--- src/rtl/cpu_pkg.sv ---
// Shared CPU definitions: register-file geometry, datapath widths and the
// issue packet handed from operand fetch to execute.
package cpu_pkg;

    localparam int unsigned XLEN       = 32;
    localparam int unsigned REG_ADDR_W = 5;
    localparam int unsigned NUM_REGS   = 32;
    localparam int unsigned CTRL_W     = 16;
    localparam int unsigned PC_W       = 32;

    typedef logic [REG_ADDR_W-1:0] reg_idx_t;

    typedef struct packed {
        logic [XLEN-1:0]   rs1_val;
        logic [XLEN-1:0]   rs2_val;
        reg_idx_t          rd;
        logic              rd_we;
        logic [XLEN-1:0]   imm;
        logic [PC_W-1:0]   pc;
        logic [CTRL_W-1:0] ctrl;
    } issue_pkt_t;

    // One-hot select of a register; x0 never produces a bit.
    function automatic logic [NUM_REGS-1:0] reg_onehot(input reg_idx_t idx, input logic en);
        logic [NUM_REGS-1:0] v;
        v = '0;
        if (en && (idx != '0)) begin
            v[idx] = 1'b1;
        end
        return v;
    endfunction

endpackage

--- src/rtl/operand_fetch_scoreboard.sv ---
// Pending-write scoreboard: one bit per architectural register, x0 hard-wired clear.
// A set on the same cycle as a clear of the same register wins.
module operand_fetch_scoreboard
    import cpu_pkg::*;
(
    input  logic                clk,
    input  logic                rst,
    input  logic                set_en_i,
    input  reg_idx_t            set_idx_i,
    input  logic                clr_en_i,
    input  reg_idx_t            clr_idx_i,
    input  logic                fclr_en_i,
    input  reg_idx_t            fclr_idx_i,
    output logic [NUM_REGS-1:0] pending_o
);

    logic [NUM_REGS-1:0] pending_d, pending_q;

    always_comb begin
        pending_d = pending_q;
        pending_d = pending_d & ~reg_onehot(clr_idx_i, clr_en_i);
        pending_d = pending_d & ~reg_onehot(fclr_idx_i, fclr_en_i);
        pending_d = pending_d | reg_onehot(set_idx_i, set_en_i);
    end

    always_ff @(posedge clk) begin
        if (rst) begin
            pending_q <= '0;
        end else begin
            pending_q <= pending_d;
        end
    end

    assign pending_o = pending_q;

endmodule

--- src/rtl/operand_fetch.sv ---
// Issue stage: hazard check against the pending scoreboard, operand select and a
// registered issue packet. OPERAND_FETCH_BYPASS_EN enables same-cycle writeback bypass.
module operand_fetch #(
    parameter int unsigned XLEN   = cpu_pkg::XLEN,
    parameter int unsigned CTRL_W = cpu_pkg::CTRL_W,
    parameter int unsigned PC_W   = cpu_pkg::PC_W
) (
    input  logic              clk,
    input  logic              rst,
    input  logic              flush,
    input  logic              in_valid,
    output logic              in_ready,
    input  logic [4:0]        in_rs1,
    input  logic [4:0]        in_rs2,
    input  logic [4:0]        in_rd,
    input  logic              in_rd_we,
    input  logic [XLEN-1:0]   in_imm,
    input  logic [PC_W-1:0]   in_pc,
    input  logic [CTRL_W-1:0] in_ctrl,
    output logic [4:0]        rf_rs1_addr,
    output logic [4:0]        rf_rs2_addr,
    input  logic [XLEN-1:0]   rf_rs1_data,
    input  logic [XLEN-1:0]   rf_rs2_data,
    input  logic              wb_we,
    input  logic [4:0]        wb_rd,
    input  logic [XLEN-1:0]   wb_data,
    output logic              out_valid,
    input  logic              out_ready,
    output logic [XLEN-1:0]   out_rs1_val,
    output logic [XLEN-1:0]   out_rs2_val,
    output logic [4:0]        out_rd,
    output logic              out_rd_we,
    output logic [XLEN-1:0]   out_imm,
    output logic [PC_W-1:0]   out_pc,
    output logic [CTRL_W-1:0] out_ctrl
);
    import cpu_pkg::*;

    logic [NUM_REGS-1:0] pending;
    logic                wb_hit1, wb_hit2;
    logic                haz1, haz2, waw_haz, hazard;
    logic                load_ok, issue;
    logic [XLEN-1:0]     rs1_val, rs2_val;
    issue_pkt_t          out_d, out_q;
    logic                out_valid_d, out_valid_q;

    assign rf_rs1_addr = in_rs1;
    assign rf_rs2_addr = in_rs2;

    assign wb_hit1 = wb_we && (wb_rd == in_rs1) && (in_rs1 != '0);
    assign wb_hit2 = wb_we && (wb_rd == in_rs2) && (in_rs2 != '0);

`ifdef OPERAND_FETCH_BYPASS_EN
    logic wb_hit_rd;
    assign wb_hit_rd = wb_we && (wb_rd == in_rd) && (in_rd != '0);

    always_comb begin
        haz1    = pending[in_rs1] && !wb_hit1;
        haz2    = pending[in_rs2] && !wb_hit2;
        waw_haz = in_rd_we && (in_rd != '0) && pending[in_rd] && !wb_hit_rd;
        rs1_val = (in_rs1 == '0) ? '0 : (wb_hit1 ? wb_data : rf_rs1_data);
        rs2_val = (in_rs2 == '0) ? '0 : (wb_hit2 ? wb_data : rf_rs2_data);
    end
`else
    // Without bypass a same-cycle writeback still stalls until the RF holds the value.
    always_comb begin
        haz1    = pending[in_rs1] || wb_hit1;
        haz2    = pending[in_rs2] || wb_hit2;
        waw_haz = in_rd_we && (in_rd != '0) && pending[in_rd];
        rs1_val = (in_rs1 == '0) ? '0 : rf_rs1_data;
        rs2_val = (in_rs2 == '0) ? '0 : rf_rs2_data;
    end
`endif

    assign hazard   = haz1 || haz2 || waw_haz;
    assign load_ok  = !out_valid_q || out_ready;
    assign in_ready = load_ok && !hazard && !flush && !rst;
    assign issue    = in_valid && in_ready;

    operand_fetch_scoreboard u_scoreboard (
        .clk        (clk),
        .rst        (rst),
        .set_en_i   (issue && in_rd_we),
        .set_idx_i  (in_rd),
        .clr_en_i   (wb_we),
        .clr_idx_i  (wb_rd),
        .fclr_en_i  (flush && out_valid_q && out_q.rd_we),
        .fclr_idx_i (out_q.rd),
        .pending_o  (pending)
    );

    always_comb begin
        out_d       = out_q;
        out_valid_d = out_valid_q;
        if (issue) begin
            out_d.rs1_val = rs1_val;
            out_d.rs2_val = rs2_val;
            out_d.rd      = in_rd;
            out_d.rd_we   = in_rd_we;
            out_d.imm     = in_imm;
            out_d.pc      = in_pc;
            out_d.ctrl    = in_ctrl;
            out_valid_d   = 1'b1;
        end else if (flush || out_ready) begin
            out_valid_d = 1'b0;
        end
    end

    always_ff @(posedge clk) begin
        if (rst) begin
            out_q       <= '0;
            out_valid_q <= 1'b0;
        end else begin
            out_q       <= out_d;
            out_valid_q <= out_valid_d;
        end
    end

    // Writeback data must be driven whenever the strobe is.
    a_wb_data_known: assert property (@(posedge clk) disable iff (rst)
        wb_we |-> !$isunknown(wb_data));

    assign out_valid   = out_valid_q;
    assign out_rs1_val = out_q.rs1_val;
    assign out_rs2_val = out_q.rs2_val;
    assign out_rd      = out_q.rd;
    assign out_rd_we   = out_q.rd_we;
    assign out_imm     = out_q.imm;
    assign out_pc      = out_q.pc;
    assign out_ctrl    = out_q.ctrl;

endmodule

--- config.mk ---
export PLATFORM = asap7
export DESIGN_NAME = operand_fetch
export DESIGN_NICKNAME = d
export VERILOG_FILES = /design/src/rtl/cpu_pkg.sv /design/src/rtl/operand_fetch_scoreboard.sv /design/src/rtl/operand_fetch.sv
export SDC_FILE = /design/constraint.sdc
export NUM_CORES = 1
export LEC_CHECK = 0
export ABC_AREA = 1
export BUFFER_PORTS_ARGS = -buffer_cell BUFx3_ASAP7_75t_R
export CAP_MARGIN = 20
export CORE_AREA = 3 3 20.6 20.8
export CORNER = BC
export DETAILED_ROUTE_END_ITERATION = 8
export DIE_AREA = 0 0 23.6 23.8
export HOLD_SLACK_MARGIN = 5.0
export PLACE_DENSITY = 0.82
export SYNTH_ARGS = -nofsm -noshare
export SYNTH_HDL_FRONTEND = slang
export SYNTH_SLANG_ARGS = --single-unit
export TNS_END_PERCENT = 100
--- constraint.sdc ---
# times in ps, capacitances in fF
create_clock -name clk -period 380 [get_ports clk]
set_input_delay 76 -clock clk [delete_from_list [all_inputs] [get_ports clk]]
set_output_delay 76 -clock clk [all_outputs]
set_load 1 [all_outputs]
==> results.yml, run 1 <==
critical_path:
  ff2ff_setup_slack_ps: 37
  path_delay_family: "simple AND/OR/NAND/NOR gates"
  critPathBufInv: 3
  worst_setup_path_start_kind: "primary input"
  cp.required_ps: 433
  path_class: "primary input to register"
  cpPeakStageDelay_ps: 41
  crit_path_end_kind: "register"
  worstPathMaxFanout: 73
  path_cells: "BUFx3 -> INVx1 -> NAND2x1 -> AND3x1 -> NOR2x1 -> NAND2x1 -> NAND2x1 -> NAND3x1 -> NOR3x2 -> BUFx24 -> NAND2x1 -> AOI21x1"
  crit_path_top_delay_cell: "INVx1"
  cpMostUsedCell: "NAND2x1"
  arrival_ps: 428
layout:
  drive_above_1_share: 0.266
  fillers: 1638
  fin_util: 0.636
  fin_cells: 1808
  diodes: 0
  final_area_um2: 196
  nets: 1869
  final_cell_mix: "BUFx3, INVx1, AOI21x1"
  final_common_cell: "BUFx3"
  area_growth_syn_to_layout_pct: 19.6
clocking:
  htreeDepth: 4
  cts_tree: "built"
  clkSlewWorstSetupHoldPaths_ps: 17
  cts_buffers: 17
  post_cts_resized: 0
  hold_buffers: 0
  cts_setup_buffers: 0
  ctsRootBufferMaster: "BUFx4"
  cts.sinks: 182
  clk_latency_ps: 66
  cts_max_path_buffers: 2
yosys:
  synth_area_per_cell_um2: 0.116
  synth_cells: 1415
  ys_types: 25
  synthAdderAreaFrac: 0
  synthesis.yosys.warnings: 1
  synth_xor_area_frac: 0.00979
  synth_comb_area_leader: "compound AO/OA/AOI/OAI gates"
  synth-compound-area-share: 0.289
  synth-seq-cells: 182
  synthesis.nets: 1618
  synth_area_um2: 164
  synth-simple-area-share: 0.255
  synth.yosys.seq_area_share: 0.324
sta:
  finalSetupTns_ps: 0
  finalSetupViolCount: 0
  tightestPinTransition_ps: 305
  layout_min_cycle_time_ps: 375
  slew_headroom: 0.0478
  rsz0062_at_grt: "false"
  slew_violations: 0
  hold_violations: 0
  period_share: 0.986
  fin_skew_ps: 6.16
  max_freq_mhz: 2670
route:
  post_drt_wl_per_cell_um: 2.55
  route.detailed.drc: 0
  drt_pass1_iterations: 4
  vias_per_cell: 7.13
  drt-initial-drc-count: 343
  drtAntennaViolNets: 0
  wl_m4_um: 725
  wl_m3_mm: 1.95
  wl_m2_mm: 1.52
  wl_mm: 4.60
  vias: 12897
pwr:
  clkPwrFrac: 0.401
  power_density_mw_per_mm2: 9090
  p_total_uw: 1780
  p_sw_uw: 501
  internal_power_uw: 1280
  p_leak_uw: 0.128
  switching_share: 0.281
  combPwrFrac: 0.173
  p_seq_frac: 0.426
  peakVddDrop_mv: 3.62
grt:
  grt_max_degree: 121
  grt_usage: 0.0949
  grt_pass1_wl_mm: 6.72
  overflow: 0
  grt_pass1_vias: 11815
flow_run:
  drv_cap: 0
floorplan:
  ioPinCount: 365
  die_x_um: 23.6
  start_util: 0.532
  dieArea_um2: 562
  core_um2: 308
  die_height_um: 23.8
  fp-row-count: 65
placed_design:
  place_inst: 1777
  gp_congestion: 0.579
  postPlaceCellArea_um2: 189
  place_hpwl_mm: 3.53
  port_buffers: 332
min_path:
  min_path_type: "primary input to register"
status:
  status: "finished, final reports clean"
==> registers in the layout, indices dropped and copies added, names as in the netlist <==
name / cells
out_ctrl: 16
out_valid: 1
out_imm: 32
out_rs1_val: 32
u_scoreboard.pending_o: 31
out_rd: 5
out_pc: 32
out_rd_we: 1
out_rs2_val: 32
==> cell type report <==
type	count	area [µm²]	area share
multi-input combinational	891	90.7	0.463
sequential	182	53.1	0.271
inverter	223	9.94	0.0507
clock inverter	9	1.72	0.00878
clock buffer	22	4.99	0.0254
tap	130	3.79	0.0193
timing repair buffer	351	31.8	0.162
==> routing by layer <==
layer	vias to the layer above	share of wire	global-route usage
M2	6682	0.33	0.189
M1	5010	-	-
M7	-	0	0
M5	6	0.087	0.0475
M6	0	0.00022	0
M4	247	0.16	0.0601
M3	952	0.42	0.171
==> metrics by stage <==
stage	hold slack, ps	setup slack, ps
after global placement	44.9	20.3
final	24.4	5.26
after detailed placement	45.2	17.9
after floorplan	44.2	61.3
after CTS	22.8	25.1
after global routing	20.1	17.5
==> final timing paths <==
path                               from         endpoint  depth (start not counted)
max                           in_rs2[0]      out_imm[19]                         12
max reg2reg  u_scoreboard.pending_o[24]      out_imm[19]                         10
min reg2reg             out_rs2_val[22]  out_rs2_val[22]                          2
min                           in_pc[25]       out_pc[25]                          3
==> worst register-to-register path, delay by kind of cell (launching register included) <==
kind / cells / stage delay [ps]
flops: 1 / 52
compound gates: 1 / 13
simple gates: 8 / 243
buf+inv: 1 / 27
==> cells in the mapped netlist <==
cell type,number,area share
AND2x2,42,0.022
AND3x1,53,0.028
AO21x1,153,0.082
AO221x1,31,0.028
AOI21x1,205,0.15
BUFx12f,1,0.0016
BUFx2,82,0.036
BUFx3,17,0.0091
BUFx4f,12,0.0085
BUFx6f,7,0.0062
DFFHQNx1,182,0.32
INVx1,219,0.058
INVx4,3,0.0016
INVx5,1,0.00062
NAND2x1,175,0.093
NAND2x2,2,0.0018
NAND3x1,33,0.032
NOR2x1,125,0.067
NOR3x1,2,0.0020
NOR3x2,1,0.0018
OA21x2,2,0.0012
OAI21x1,45,0.032
OR2x2,3,0.0016
OR3x1,9,0.0048
XNOR2x2,10,0.0098
==> logic make-up after synthesis <==
logic type | Yosys count
simple gates | 445
buf+inv | 342
xor+xnor | 10
flops | 182
compound gates | 436
==> power groups by stage <==
stage | clock network (µW) | logic, µW | registers, µW
after floorplan | 0 | 212 | 783
after CTS | 718 | 307 | 760
after global routing | 740 | 320 | 759
after detailed placement | 0 | 306 | 784
after global placement | 0 | 305 | 784
final | 715 | 308 | 759
(Power assumes the default switching activity.)
==> inputs of run 2 (changes only) <==
CELL_PAD_IN_SITES_DETAIL_PLACEMENT = 1   (was default)
CELL_PAD_IN_SITES_GLOBAL_PLACEMENT = 2   (was default)
CORE_AREA = 3 3 25.4 25.6   (was 3 3 20.6 20.8)
DIE_AREA = 0 0 28.4 28.6   (was 0 0 23.6 23.8)
PLACE_DENSITY = default   (was 0.82)
PLACE_DENSITY_LB_ADDON = 0.1   (was default)
==> results.yml, run 2 (same netlist as run 1, synthesis figures left out) <==
critical_path:
  arrival_ps: 277
  cp.required_ps: 304
  worstPathMaxFanout: 26
  worst_setup_path_start_kind: "primary input"
  path_class: "primary input to primary output"
  crit_path_end_kind: "primary output"
grt:
  grt_usage: 0.0802
  grt_pass1_vias: 12288
  grt_max_degree: 89
  grt_pass1_wl_mm: 7.84
  overflow: 0
layout:
  multi_input_area_um2: 90.7
  final_area_um2: 198
  final_common_cell: "BUFx3"
  drive_above_1_share: 0.270
  area_growth_syn_to_layout_pct: 20.8
  diodes: 0
  fillers: 3218
  final_cell_mix: "BUFx3, INVx1, AOI21x1"
  seqCellArea_um2: 53.1
  nets: 1876
flow_run:
  drv_cap: 0
sta:
  finalSetupViolCount: 0
  fin_skew_ps: 7.52
  period_share: 0.929
  slew_violations: 0
  max_freq_mhz: 2830
  slew_headroom: 0.141
  finalSetupTns_ps: 0
  hold_violations: 0
  rsz0062_at_grt: "false"
  tightestPinTransition_ps: 275
  layout_min_cycle_time_ps: 353
placed_design:
  postPlaceCellArea_um2: 191
  port_buffers: 332
  gp_congestion: 0.548
  place_hpwl_mm: 4.16
clocking:
  post_cts_resized: 0
  cts.sinks: 182
  cts_tree: "built"
  cts_max_path_buffers: 2
  ctsRootBufferMaster: "BUFx8"
  cts_setup_buffers: 0
  htreeDepth: 4
  clk_latency_ps: 62
  hold_buffers: 0
  cts_buffers: 17
  clkSlewWorstSetupHoldPaths_ps: 11
route:
  post_drt_wl_per_cell_um: 2.97
  drtAntennaViolNets: 0
  route.detailed.drc: 0
  wl_mm: 5.49
  vias: 12769
  vias_per_cell: 6.91
  drt-initial-drc-count: 252
  drt_pass1_iterations: 4
floorplan:
  dieArea_um2: 812
  start_util: 0.331
  die_x_um: 28.4
  die_height_um: 28.6
  core_um2: 495
  ioPinCount: 365
  fp-row-count: 82
pwr:
  p_leak_uw: 0.130
  peakVddDrop_mv: 3.50
  p_total_uw: 1880
  power_density_mw_per_mm2: 9510
status:
  status: "finished, final reports clean"
min_path:
  min_path_type: "primary input to register"
## run 2: path summary, 6_finish.rpt
check                                  from         endpoint  slack, ps  cells after the start
setup / recovery                   in_rd[0]         in_ready         27                     10
hold / removal                   in_imm[26]      out_imm[26]         22                      3
setup reg to reg  u_scoreboard.pending_o[9]  out_rs1_val[22]         91                     10
hold reg to reg             out_rs2_val[22]  out_rs2_val[22]         45                      2
## run 2: where the power goes
group          switching (µW)  total [µW]  leakage (µW)  internal [µW]
Combinational             177         312        0.0928            135
Sequential               10.2         762        0.0300            752
Clock                     318         808       0.00672            490
Total                     505        1880         0.130           1380
## run 2: critical path: stages
cell	delay, ps
BUFx3	25
INVx4	28
OR3x1	33
AOI21x1	10
NOR2x1	11
NAND2x1	13
OAI21x1	10
NAND2x2	16
NOR2x2	17
BUFx3	19
## run 2: final cells by class
class,count,share of cell area
well taps,164,0.0242
multi-input cells,891,0.459
inverters,223,0.0503
repair buffers,358,0.163
clock inverters,4,0.00206
clock buffers,27,0.0332
flip-flops and latches,182,0.268
## run 2: per-stage QoR
stage                     setup slack [ps]  hold WS (ps)  cells   util
final                                 26.9          22.2   1849  0.400
after global routing                  14.6          16.4   1849  0.400
after CTS                             9.44          22.2   1849  0.400
after detailed placement              6.62          45.3   1818  0.386
after global placement                7.30          45.0   1818  0.386
after floorplan                       61.3          44.2   1415      -
## run 2: layer usage
layer	vias up	global-route usage	share of wire	wire length, µm
M2	6833	0.167	0.37	2060
M1	5024	-	-	-
M3	653	0.137	0.41	2250
M6	0	0	0	0
M5	4	0.0470	0.093	510
M4	255	0.0466	0.12	673
M7	-	0	0	0
==> inputs of run 3 (changes only) <==
==> constraint.sdc (replaced) <==
# times in ps, capacitances in fF
create_clock -name clk -period 380 [get_ports clk]
set_input_delay 0 -clock clk [delete_from_list [all_inputs] [get_ports clk]]
set_output_delay 0 -clock clk [all_outputs]
set_load 1 [all_outputs]
==> results.yml, run 3 (same netlist as run 1, synthesis figures left out) <==
placed_design:
  port_buffers: 332
  gp_congestion: 0.539
  postPlaceCellArea_um2: 190
  place_hpwl_mm: 4.07
  pre_cts_ws_ps: 69.4
critical_path:
  path_class: "register to register"
  crit_end: "out_pc[12]"
  reg2reg_depth: 13
  cp.required_ps: 436
  crit_path_top_delay_cell: "DFFHQNx1"
  worstReg2RegEnd: "out_pc[12]"
  worstPathMaxFanout: 54
  cpPeakStageDelay_ps: 51
  arrival_ps: 384
  path_cells: "NAND2x1 -> AND3x1 -> OAI21x1 -> AOI21x1 -> NAND2x1 -> NAND3x1 -> NOR3x2 -> BUFx24 -> NAND2x1 -> BUFx2 -> AOI21x1 -> BUFx2 -> BUFx2"
  crit_path_end_kind: "register"
  worst_setup_path_start_kind: "register"
  ff2ff_setup_slack_ps: 52
  crit_start: "u_scoreboard.pending_o[22]"
  r2r_start: "u_scoreboard.pending_o[22]"
layout:
  seqCellArea_um2: 53.1
  nets: 2578
  final_cell_mix: "BUFx2, BUFx3, INVx1"
  diodes: 0
  area_growth_syn_to_layout_pct: 52.2
  fillers: 3762
  multi_input_area_um2: 90.7
  final_common_cell: "BUFx2"
  drive_above_1_share: 0.485
  final_area_um2: 249
clocking:
  clk_latency_ps: 64
  htreeDepth: 4
  cts_buffers: 17
  clkSlewWorstSetupHoldPaths_ps: 11
  cts_tree: "built"
  cts.sinks: 182
  ctsRootBufferMaster: "BUFx8"
  cts_max_path_buffers: 2
  cts_setup_buffers: 0
grt:
  grt_pass1_wl_mm: 8.56
  grt_pass1_vias: 14095
  grt_max_degree: 127
  grt_usage: 0.0863
  overflow: 0
sta:
  slew_violations: 0
  max_freq_mhz: 3050
  tightestPinTransition_ps: 186
  hold_violations: 0
  setup_slack_ps: 51.6
  finalSetupViolCount: 0
  rsz0062_at_grt: "false"
  fin_skew_ps: 8.09
  layout_min_cycle_time_ps: 328
  finalSetupTns_ps: 0
  period_share: 0.864
  slew_headroom: 0.418
floorplan:
  start_util: 0.331
  die_height_um: 28.6
  die_x_um: 28.4
  fp-row-count: 82
  dieArea_um2: 812
  ioPinCount: 365
  core_um2: 495
pwr:
  power_density_mw_per_mm2: 8280
  p_total_uw: 2060
  p_leak_uw: 0.169
  peakVddDrop_mv: 3.86
route:
  post_drt_wl_per_cell_um: 2.57
  wl_mm: 6.57
  drtAntennaViolNets: 0
  route.detailed.drc: 0
  drt-initial-drc-count: 272
  vias_per_cell: 6.47
  drt_pass1_iterations: 4
  vias: 16518
min_path:
  min_path_type: "primary input to register"
flow_run:
  drv_cap: 0
status:
  status: "finished, final reports clean"
==> run 3: final cells by class <==
| cell class | count | share of cell area |
|---|---|---|
| multi-input combinational | 891 | 0.364 |
| timing repair buffer | 1060 | 0.335 |
| sequential | 182 | 0.213 |
| inverter | 223 | 0.0399 |
| clock buffer | 29 | 0.0282 |
| tap | 164 | 0.0192 |
| clock inverter | 3 | 0.00123 |
==> run 3: metrics by stage <==
stage / std cells / utilization / hold WS [ps]
2_1_floorplan: 1415 / - / 5.09
3_3_place_gp: 1809 / 0.383 / 17.1
3_5_place_dp: 1809 / 0.383 / 17.5
4_1_cts: 2211 / 0.453 / -39.9
5_1_grt: 2552 / 0.504 / 4.88
6_report: 2552 / 0.504 / 7.87
==> run 3: what timing repair did <==
item                                   CTS  global route
resized for setup                        0             0
endpoints found under the hold margin  182           154
hold buffers                           370           339
==> run 3: worst min path at each step <==
stage / startpoint / endpoint / slack [ps] / cells after the start
floorplan: in_ctrl[0] / out_ctrl[0] / 5 / 2
global placement: in_pc[18] / out_pc[18] / 17 / 3
detailed placement: in_pc[3] / out_pc[3] / 17 / 3
CTS: rf_rs2_data[15] / out_rs2_val[15] / -40 / 4
global route: rf_rs2_data[17] / out_rs2_val[17] / 5 / 8
finish: rf_rs2_data[28] / out_rs2_val[28] / 8 / 8
==> run 3: metal layers <==
metal,routed length (µm),vias up,part of all wire,global-route usage
M6,0,2,0,0
M5,443,2,0.067,0.0404
M3,3110,809,0.47,0.163
M4,672,288,0.10,0.0451
M7,0,-,0,0
M1,-,6429,-,-
M2,2350,8988,0.36,0.175
==> run 3: worst max-delay path: cells and delay by family, from the launching register on <==
family / cells / cell delay [ps]
simple gates: 6 / 131
buf+inv: 4 / 84
flops: 1 / 51
compound gates: 3 / 27
==> run 3: report_power, final <==
group	switching [µW]	total [µW]	internal [µW]
registers	10.8	763	752
logic	221	457	236
clock network	323	845	522
